**config.mk**
```make
export PLATFORM = ihp-sg13g2
export DESIGN_NAME = aes_input_packer
export DESIGN_NICKNAME = d
export VERILOG_FILES = /design/src/rtl/aes_input_packer.sv
export SDC_FILE = /design/constraint.sdc
export NUM_CORES = 1
export LEC_CHECK = 0
export BUFFER_PORTS_ARGS = -buffer_cell sg13g2_buf_2
export CORE_MARGIN = 24
export CORE_UTILIZATION = 40
export CTS_CLUSTER_SIZE = 8
export DETAILED_ROUTE_END_ITERATION = 12
export GPL_TIMING_DRIVEN = 0
export HOLD_SLACK_MARGIN = 0.03
export PLACE_DENSITY = 0.61
export SETUP_SLACK_MARGIN = 0.05
export SYNTH_ARGS = -nofsm -noshare
export SYNTH_HDL_FRONTEND = slang
export SYNTH_SLANG_ARGS = --single-unit
```
**constraint.sdc**
```tcl
create_clock -name clk -period 1.7 [get_ports clk]
set_clock_uncertainty 0.1 [all_clocks]
set_input_delay 0.085 -clock clk [delete_from_list [all_inputs] [get_ports clk]]
set_output_delay 0.085 -clock clk [all_outputs]
set_load 0.05 [all_outputs]
```
**src/rtl/aes_input_packer.sv**
```systemverilog
// aes_input_packer: collects a word-serial stream of key and plaintext words
// into 128-bit blocks for a fully pipelined AES-128 core.
//
// Handshake: in_valid qualifies in_is_key/in_data and the word is consumed on
// every rising edge where in_valid=1; there is no ready, so the source never
// stalls. data_valid_out/key_valid_out is a one-cycle strobe with no ready,
// because the core accepts one block per cycle unconditionally.
//
// Words are big-endian: the first word of a group lands in the MSBs.
// The design assumes WORDS = DATA_LEN/WORD_W >= 2.
module aes_input_packer #(
    parameter int WORD_W    = 32,
    parameter int DATA_LEN  = 128,
    parameter int KEY_LEN   = 128,
    parameter int BLK_CNT_W = 16
) (
    input  logic                 clk,
    input  logic                 reset,
    input  logic                 clear,
    input  logic                 in_valid,
    input  logic                 in_is_key,
    input  logic [WORD_W-1:0]    in_data,
    output logic                 data_valid_out,
    output logic [DATA_LEN-1:0]  plain_text,
    output logic                 key_valid_out,
    output logic [KEY_LEN-1:0]   cipher_key,
    output logic                 key_loaded,
    output logic                 err_nokey,
    output logic [BLK_CNT_W-1:0] blk_cnt
);

    localparam int WORDS = DATA_LEN / WORD_W;
    localparam int CNT_W = (WORDS > 1) ? $clog2(WORDS) : 1;
    localparam logic [CNT_W-1:0] LAST_WORD = CNT_W'(WORDS - 1);

    if (DATA_LEN != KEY_LEN || (DATA_LEN % WORD_W) != 0) begin : g_bad_params
        $error("aes_input_packer: DATA_LEN must equal KEY_LEN and be a multiple of WORD_W");
    end

    logic [CNT_W-1:0]     key_cnt;
    logic [CNT_W-1:0]     data_cnt;
    logic [KEY_LEN-1:0]   shadow_key;
    logic [KEY_LEN-1:0]   active_key;
    logic [DATA_LEN-1:0]  data_sr;
    logic                 key_loaded_q;
    logic                 err_q;
    logic [BLK_CNT_W-1:0] blk_q;
    logic                 strobe_q;
    logic [DATA_LEN-1:0]  pt_q;
    logic [KEY_LEN-1:0]   ck_q;

    logic key_word;
    logic data_word;
    logic key_done;
    logic data_done;

    // Plaintext words are only taken once a full key is active; the rest are dropped.
    assign key_word  = in_valid &  in_is_key;
    assign data_word = in_valid & ~in_is_key & key_loaded_q;
    assign key_done  = key_word  && (key_cnt  == LAST_WORD);
    assign data_done = data_word && (data_cnt == LAST_WORD);

    // Key path: shift words into the shadow; promote to the active key only on completion.
    always_ff @(posedge clk or negedge reset) begin
        if (!reset) begin
            key_cnt      <= '0;
            shadow_key   <= '0;
            active_key   <= '0;
            key_loaded_q <= 1'b0;
        end else if (clear) begin
            key_cnt      <= '0;
            active_key   <= '0;
            key_loaded_q <= 1'b0;
        end else if (key_word) begin
            shadow_key <= {shadow_key[KEY_LEN-WORD_W-1:0], in_data};
            if (key_done) begin
                key_cnt      <= '0;
                active_key   <= {shadow_key[KEY_LEN-WORD_W-1:0], in_data};
                key_loaded_q <= 1'b1;
            end else begin
                key_cnt <= key_cnt + CNT_W'(1);
            end
        end
    end

    // Data path: shift accepted plaintext words in; a partial block survives key reloads.
    always_ff @(posedge clk or negedge reset) begin
        if (!reset) begin
            data_cnt <= '0;
            data_sr  <= '0;
        end else if (clear) begin
            data_cnt <= '0;
        end else if (data_word) begin
            data_sr  <= {data_sr[DATA_LEN-WORD_W-1:0], in_data};
            data_cnt <= data_done ? '0 : data_cnt + CNT_W'(1);
        end
    end

    // Output strobe: block and key are registered together and forced to zero when idle.
    always_ff @(posedge clk or negedge reset) begin
        if (!reset) begin
            strobe_q <= 1'b0;
            pt_q     <= '0;
            ck_q     <= '0;
        end else if (!clear && data_done) begin
            strobe_q <= 1'b1;
            pt_q     <= {data_sr[DATA_LEN-WORD_W-1:0], in_data};
            ck_q     <= active_key;
        end else begin
            strobe_q <= 1'b0;
            pt_q     <= '0;
            ck_q     <= '0;
        end
    end

    // Status: sticky no-key error (cleared by clear) and a block counter that clear leaves alone.
    always_ff @(posedge clk or negedge reset) begin
        if (!reset) begin
            err_q <= 1'b0;
            blk_q <= '0;
        end else if (clear) begin
            err_q <= 1'b0;
        end else begin
            if (in_valid && !in_is_key && !key_loaded_q) begin
                err_q <= 1'b1;
            end
            if (data_done) begin
                blk_q <= blk_q + BLK_CNT_W'(1);
            end
        end
    end

    assign data_valid_out = strobe_q;
    assign key_valid_out  = strobe_q;
    assign plain_text     = pt_q;
    assign cipher_key     = ck_q;
    assign key_loaded     = key_loaded_q;
    assign err_nokey      = err_q;
    assign blk_cnt        = blk_q;

endmodule
```
==> results of run 1 <==
[worst max-delay path: cells and delay by family]
family / cells / cell delay (ps)
buffers and inverters: 9 / 1170
and+or+nand+nor: 4 / 480
[final cells by class]
| class | count | area (µm²) |
|---|---|---|
| fillers | 5039 | 48210 |
| clock inverters | 1 | 5.443 |
| flip-flops and latches | 599 | 29350 |
| multi-input cells | 641 | 7934 |
| plain buffers | 84 | 1187 |
| inverters | 133 | 723.9 |
| repair buffers | 540 | 5049 |
| clock buffers | 97 | 4400 |
[layer usage]
layer	up-vias	part of all wire, %
Metal3	99	56
Metal2	5955	43
Metal1	6600	-
Metal4	6	0.56
Metal5	-	0.27
[per-stage QoR]
stage | utilization [%] | power (mW) | std cells | instance area, µm² | hold WS [ps]
2_1_floorplan | - | 20.85 | 1457 | 39170 | 71.54
3_3_place_gp | 43.36 | 21.73 | 1769 | 42000 | 160.5
3_5_place_dp | 44.75 | 21.44 | 1954 | 43340 | 160.9
4_1_cts | 50.10 | 33.86 | 2091 | 48530 | 38.47
5_1_grt | 50.22 | 34.47 | 2095 | 48650 | 57.54
6_report | 50.22 | 33.77 | 2095 | 48650 | 100.7
[cell families (layout without fill, tap and decap cells)]
| kind of cell | count (synthesis) | after routing | synth area share, % |
|---|---|---|---|
| AND/OR/NAND/NOR | 300 | 300 | 7.014 |
| multiplexers | 192 | 192 | 8.895 |
| buffers and inverters | 217 | 855 | 4.855 |
| XOR/XNOR | 20 | 20 | 0.7412 |
| flip-flops | 599 | 599 | 74.93 |
| AO/OA/AOI/OAI | 129 | 129 | 3.569 |
[where the power goes]
group          internal (mW)  switching [mW]
Clock                   8.28            4.14
Combinational          0.481           0.427
Sequential              20.0           0.390
[cells in the mapped netlist (all sizes together)]
cell type / number
a21oi: 1
a22oi: 128
and2: 258
and3: 2
buf: 84
dfrbpq: 599
inv: 133
mux2: 192
nand2: 6
nand3: 6
nand3b: 1
nand4: 6
nor2: 9
nor2b: 2
nor3: 5
nor4: 2
or2: 2
or4: 1
xnor2: 13
xor2: 7
[sequential cells by signal, summed over array words and instances (netlist names)]
name            flops
blk_cnt            16
plain_text        128
data_cnt            2
cipher_key        128
err_nokey           1
key_cnt             2
shadow_key         96
active_key        128
data_valid_out      1
data_sr            96
key_loaded          1
[how the worst max path moves through the flow]
| stage | slack, ps | start | endpoint | depth (start not counted) |
|---|---|---|---|---|
| after floorplan | 330 | key_loaded | plain_text[32] | 9 |
| after global placement | -5950 | reset | cipher_key[121] | 1 |
| after detailed placement | -560 | key_loaded | plain_text[2] | 11 |
| after CTS | 50 | key_loaded | plain_text[100] | 11 |
| after global routing | 50 | key_loaded | data_sr[45] | 8 |
| final | 80 | in_valid | cipher_key[50] | 13 |
[repair_timing]
item	in CTS	in global routing
hold buffers	39	1
setup endpoints to repair	226	153
resized for setup	40	19
setup buffers	0	3
hold endpoints to repair	134	2
==> run metrics, run 1 <==
io pins 313; Antenna Violating Nets Remaining 0; Most Crowded Layer GR Metal3; most common cell after layout, fill and taps aside dfrbpq_1; NumNets Final 2,128; worst hold path type in -> reg; Metal4 global-route usage 0.02244%; reg2reg end cipher_key[50]; Total GRT Usage 8.498%; Clock Sinks 599; vias per cell 6.043; DP HPWL 66.12 mm; final worst-path cycle share 95.49%; chip width 360.9 µm; WL/cell 41.01 µm; first-pass GRT wire length 122.4 mm; final setup fails 0; H-tree levels 4; failing checks fanout limit; die area 0.1303 mm²; Final Hold Fails 0; RePlAce Congestion 0.6069; Tmin final 1623 ps; later-pin clock latency in the skew report 340 ps; DR WL Metal3 48.06 mm; CP startpoint kind input pin; tap cells 0; Min-Delay Endpoint active_key[127]; P per Cell Area 694.1 mW/mm²; Yosys cell types 28; global routing usage on Metal2 16.69%; FP Rows 82; antenna fix cells 0; Synth area leaders dfrbpq_1, mux2_1, and2_1; Critical Path Max Stage Delay 400 ps; core area 0.09686 mm²; slowest CP cell dlygate4sd3_1; starting density of the core 40.44%; CTS Buffer Depth 3; max cap viols 0; Synth area leader dfrbpq_1; Synth Instances 1,457; status finished, violations left; most frequent CP cell buf_8; FF-to-FF Start key_loaded; ratio of cells with drive above 1 in the final layout 24.68%; RSZ-0062 raised after global routing true; die height 360.9 µm; DRC violations left 0; Req. time, crit path 1810 ps; initial antenna violation count 0; DR WL Metal4 477 µm; Final WS setup 76.74 ps; Area Overhead vs Synth 24.19%; Mapped Area 0.03917 mm²; flop-to-flop setup slack 120 ps; Setup Crit Path Kind in -> reg; Root Driver buf_16; leakage 3422 nW; Synth warnings 1; Metal2 wire length 37.15 mm; grt Metal3 use 17.12%; Pre-antenna DRT Iters 4; Num CTS Buffers 92; total number of vias 12,660; post-synth net total 1,494; Pins Over Slew Limit 0; Setup crit end kind register; sequential element share of the synthesized area 74.93%; Slew @ Worst Pin 345.7 ps; hold path startpoint in_valid; pin count of the biggest net entering global routing 17; worst slack, placed -558.4 ps; DRT Wirelength 85.92 mm; CP cell instances buf_2 -> dlygate4sd3_1 -> nand3b_1 -> buf_4 -> nor2_2 -> buf_8 -> and3_2 -> buf_8 -> buf_16 -> buf_8 -> buf_8 -> buf_2 -> and2_1; max-fanout violation count 1; CTS tree built; Max VDD drop 7.739 mV; Slew HR 86.21%; number of global-route vias before repair 14,380; initial DRC count 440; IO Port Bufs 312; setup TNS 0 ps; mean post-synth cell area 26.88 µm²; most frequent cells in the layout dfrbpq_1, buf_2, and2_1; worst-case reg-to-reg path depth 11; post-synth top area share 74.93%; clock transition at the registers of the reported paths 20 ps; hold depth 6; Max Clk Rate 616.0 MHz; Critical Path AT 1730 ps; Seq cells post-synth 599; global route overflow 0; maximum fanout along the worst path 8
Power figures use the tool's default switching activity.
==> run 2, diff against run 1 <==
PLACE_DENSITY = 0.58   (was 0.61)
==> run metrics, run 2 (same netlist as run 1, synthesis figures left out) <==
DRT Wirelength 84.61 mm; RePlAce Congestion 0.6066; Pins Over Slew Limit 0; Root Driver buf_16; Num CTS Buffers 92; area of the multi-input gates 0.007947 mm²; post-layout util 50.15%; global route overflow 0; Setup crit end kind register; CTS tree built; Antenna Violating Nets Remaining 0; placed cell count 1,950; number of global-route vias before repair 14,400; initial antenna violation count 0; CP startpoint kind input pin; clock transition at the registers of the reported paths 20 ps; ratio of cells with drive above 1 in the final layout 25.19%; Max VDD drop 13.87 mV; overall power 33.70 mW; IO Port Bufs 312; CTS Buffer Depth 3; setup TNS 0 ps; Tmin final 1575 ps; most common cell after layout, fill and taps aside dfrbpq_1; Sequential cell area 0.02935 mm²; Area Overhead vs Synth 24.00%; Req. time, crit path 1820 ps; Setup Crit Path Kind in -> reg; hold path startpoint clear; Final Hold Fails 0; vias per cell 6.033; failing checks fanout limit; worst slack, placed -537.8 ps; Slew @ Worst Pin 361.8 ps; Slew HR 85.57%; io pins 313; FF-to-FF Start key_loaded; crit path from in_valid; NumNets Final 2,121; max cap viols 0; most frequent cells in the layout dfrbpq_1, buf_2, and2_1; Max Clk Rate 634.9 MHz; FP Rows 82; maximum fanout along the worst path 8; starting density of the core 40.44%; final worst-path cycle share 92.65%; first-pass GRT wire length 120.6 mm; max-fanout violation count 1; tap cells 0; leakage 3422 nW; Critical Path AT 1690 ps; postcts setup bufs 0; chip width 360.9 µm; status finished, violations left; die height 360.9 µm; DRC violations left 0; DP HPWL 65.09 mm; total number of vias 12,600; antenna fix cells 0; worst hold path type in -> reg; Total GRT Usage 8.367%; Clock Sinks 599; FILL cells 5,056; P per Cell Area 693.7 mW/mm²; tightest hold margin 67.96 ps; later-pin clock latency in the skew report 340 ps; fin area 0.04857 mm²; Area after DPL 0.04331 mm²; pin count of the biggest net entering global routing 17; RSZ-0062 raised after global routing false; die area 0.1303 mm²; WL/cell 40.52 µm; Pre-antenna DRT Iters 4; core area 0.09686 mm²; Final WS setup 124.9 ps; initial DRC count 456; H-tree levels 4; Final Non-Filler Cells 2,088; final setup fails 0
-- run 2: cell types whose count changed in the layout (fill, tap and decap cells not counted) --
cell | before | now
and2_2 | 6 | 13
buf_1 | 175 | 166
buf_8 | 32 | 30
buf_4 | 12 | 10
and2_1 | 252 | 245
buf_2 | 363 | 369
-- run 2: routing by layer --
metal / global-route usage, % / vias up / wire length (µm)
Metal1: - / 6581 / -
Metal2: 16.35 / 5945 / 36670
Metal3: 16.89 / 71 / 47430
Metal4: 0.04808 / 0 / 509
Metal5: 0 / - / 0
-- run 2: power by group --
part	switching, mW	internal, mW
registers	0.379	20.0
logic	0.425	0.476
clock network	4.08	8.28
-- run 2: final cells by class --
cell class,instances,area share [%]
sequential,599,60.42
multi-input combinational,641,16.36
timing repair buffer,533,10.22
clock buffer,97,9.059
buffer,84,2.443
inverter,133,1.490
clock inverter,1,0.01121
-- run 2: path summary, 6_finish.rpt --
check / end / slack (ps) / cells past startpoint
worst max-delay path: plain_text[95] / 120 / 13
max in group asynchronous: cipher_key[84] / 410 / 6
min in group asynchronous: plain_text[43] / 210 / 3
worst min-delay path: active_key[15] / 70 / 5
worst min register to register: cipher_key[23] / 160 / 1
worst max register to register: plain_text[95] / 150 / 11
-- run 2: critical path, stage by stage --
cell           delay [ps]
buf_2                  80
dlygate4sd3_1         380
nand3b_1               90
buf_4                 100
nor2_2                 60
buf_8                  90
and3_2                150
buf_8                 100
buf_16                 80
buf_8                 110
buf_8                  80
buf_1                 140
and2_1                120
-- run 2: what timing repair did --
action | CTS | global route
resized for setup | 38 | 24
setup endpoints to repair | 223 | 199
hold endpoints to repair | 135 | 0
pin swaps | 0 | 0
hold buffers | 40 | 0
cloned | 0 | 0
==> run 3, diff against run 2 <==
GPL_TIMING_DRIVEN = not set   (was 0)
==> run metrics, run 3 (same netlist as run 1, synthesis figures left out) <==
status finished, violations left; failing checks fanout limit; H-tree levels 4; initial DRC count 446; clock transition at the registers of the reported paths 20 ps; antenna fix cells 0; P_sw 4.868 mW; Clock Power Share 36.7%; Critical Path AT 1660 ps; post-layout util 49.63%; CTS tree built; Final Hold Fails 0; global route overflow 0; WL/cell 36.86 µm; grt Metal3 use 14.64%; RePlAce Congestion 0.6080; Final WS setup 150.0 ps; NumNets Final 2,122; Critical Path Max Stage Delay 380 ps; max-fanout violation count 1; overall power 33.69 mW; die area 0.1303 mm²; FP Rows 82; Max VDD drop 7.835 mV; Pre-antenna DRT Iters 4; max cap viols 0; later-pin clock latency in the skew report 340 ps; fin area 0.04807 mm²; DRC violations left 0; number of global-route vias before repair 14,040; global routing usage on Metal2 16.15%; Tmin final 1550 ps; io pins 313; placed cell count 1,955; DRT Wirelength 77.00 mm; Int Power 28.82 mW; setup TNS 0 ps; hold depth 1; maximum fanout along the worst path 8; Area after DPL 0.04306 mm²; FF-to-FF Start key_loaded; RSZ-0062 raised after global routing false; tap cells 0; Req. time, crit path 1810 ps; final setup fails 0; Antenna Violating Nets Remaining 0; first-pass GRT wire length 113.5 mm; most common cell after layout, fill and taps aside dfrbpq_1; Most Crowded Layer GR Metal2; starting density of the core 40.44%; Root Driver buf_16; Max Clk Rate 645.2 MHz; most frequent cells in the layout dfrbpq_1, buf_2, and2_1; CTS Buffer Depth 3; reg2reg end data_sr[42]; Seq pwr share 60.7%; CP cell instances dlygate4sd3_1 -> buf_2 -> nand3b_1 -> nor2_2 -> buf_2 -> buf_1 -> buf_1 -> mux2_1; area of the multi-input gates 0.007923 mm²; Final Non-Filler Cells 2,089; Slew @ Worst Pin 409.1 ps; Total GRT Usage 7.681%; CP startpoint kind input pin; Area Overhead vs Synth 22.71%; Clock Sinks 599; flop-to-flop setup slack 170 ps; hold path startpoint active_key[21]; leakage 3439 nW; Sequential cell area 0.02934 mm²; worst-case reg-to-reg path depth 6; Slew HR 83.68%; final worst-path cycle share 91.18%; Logic pwr share 2.7%; Setup Crit Path Kind in -> reg; vias per cell 5.921; core area 0.09686 mm²; Metal4 global-route usage 0%; FILL cells 5,072; chip width 360.9 µm; slowest CP cell dlygate4sd3_1; IO Port Bufs 312; total number of vias 12,370; P per Cell Area 701.0 mW/mm²; ratio of cells with drive above 1 in the final layout 22.16%; pin count of the biggest net entering global routing 17; Setup crit end kind register; worst hold path type reg -> reg; Min-Delay Endpoint cipher_key[21]; worst slack, placed 130.8 ps; Pins Over Slew Limit 0; DP HPWL 58.72 mm; initial antenna violation count 0; Num CTS Buffers 92; switching fraction of total power 14.45%; tightest hold margin 162.7 ps; die height 360.9 µm
-- run 3: worst max path at each step --
stage                           from             end  slack [ps]
after floorplan           key_loaded  plain_text[32]         330
after global placement    key_loaded     data_sr[42]         210
after detailed placement  key_loaded  cipher_key[76]         130
after CTS                 key_loaded  cipher_key[76]         110
after global routing      key_loaded  cipher_key[76]          60
final                      in_is_key     data_sr[42]         150
-- run 3: power by group through the flow --
stage | sequential [mW] | clock (mW) | combinational, mW
2_1_floorplan | 20.4 | 0 | 0.444
3_5_place_dp | 20.6 | 0 | 0.864
4_1_cts | 20.5 | 12.5 | 0.915
3_3_place_gp | 20.6 | 0 | 0.835
5_1_grt | 20.5 | 13.0 | 0.991
6_report | 20.4 | 12.4 | 0.904
-- run 3: cell type report --
class | instances | area share [%]
clock buffers | 97 | 9.154
clock inverters | 1 | 0.01132
inverters | 133 | 1.506
multi-input cells | 641 | 16.48
flip-flops and latches | 599 | 61.05
repair buffers | 618 | 11.79
-- run 3: repair_timing --
action / CTS / global route
setup buffers: 0 / 0
endpoints found under the hold margin: 134 / 0
setup endpoints to repair: 0 / 36
resized for setup: 0 / 6
hold buffers: 36 / 0
-- run 3: critical path, delay by kind of cell --
kind                   cells  cell delay (ps)
buffers and inverters      5             1090
muxes                      1              200
and+or+nand+nor            2              280
-- run 3: per-layer routing --
metal / vias to the layer above / part of all wire (%) / routed length, µm
Metal5: - / 0 / 0
Metal1: 6584 / - / -
Metal2: 5723 / 46 / 35650
Metal4: 0 / 0.53 / 408
Metal3: 63 / 53 / 40940
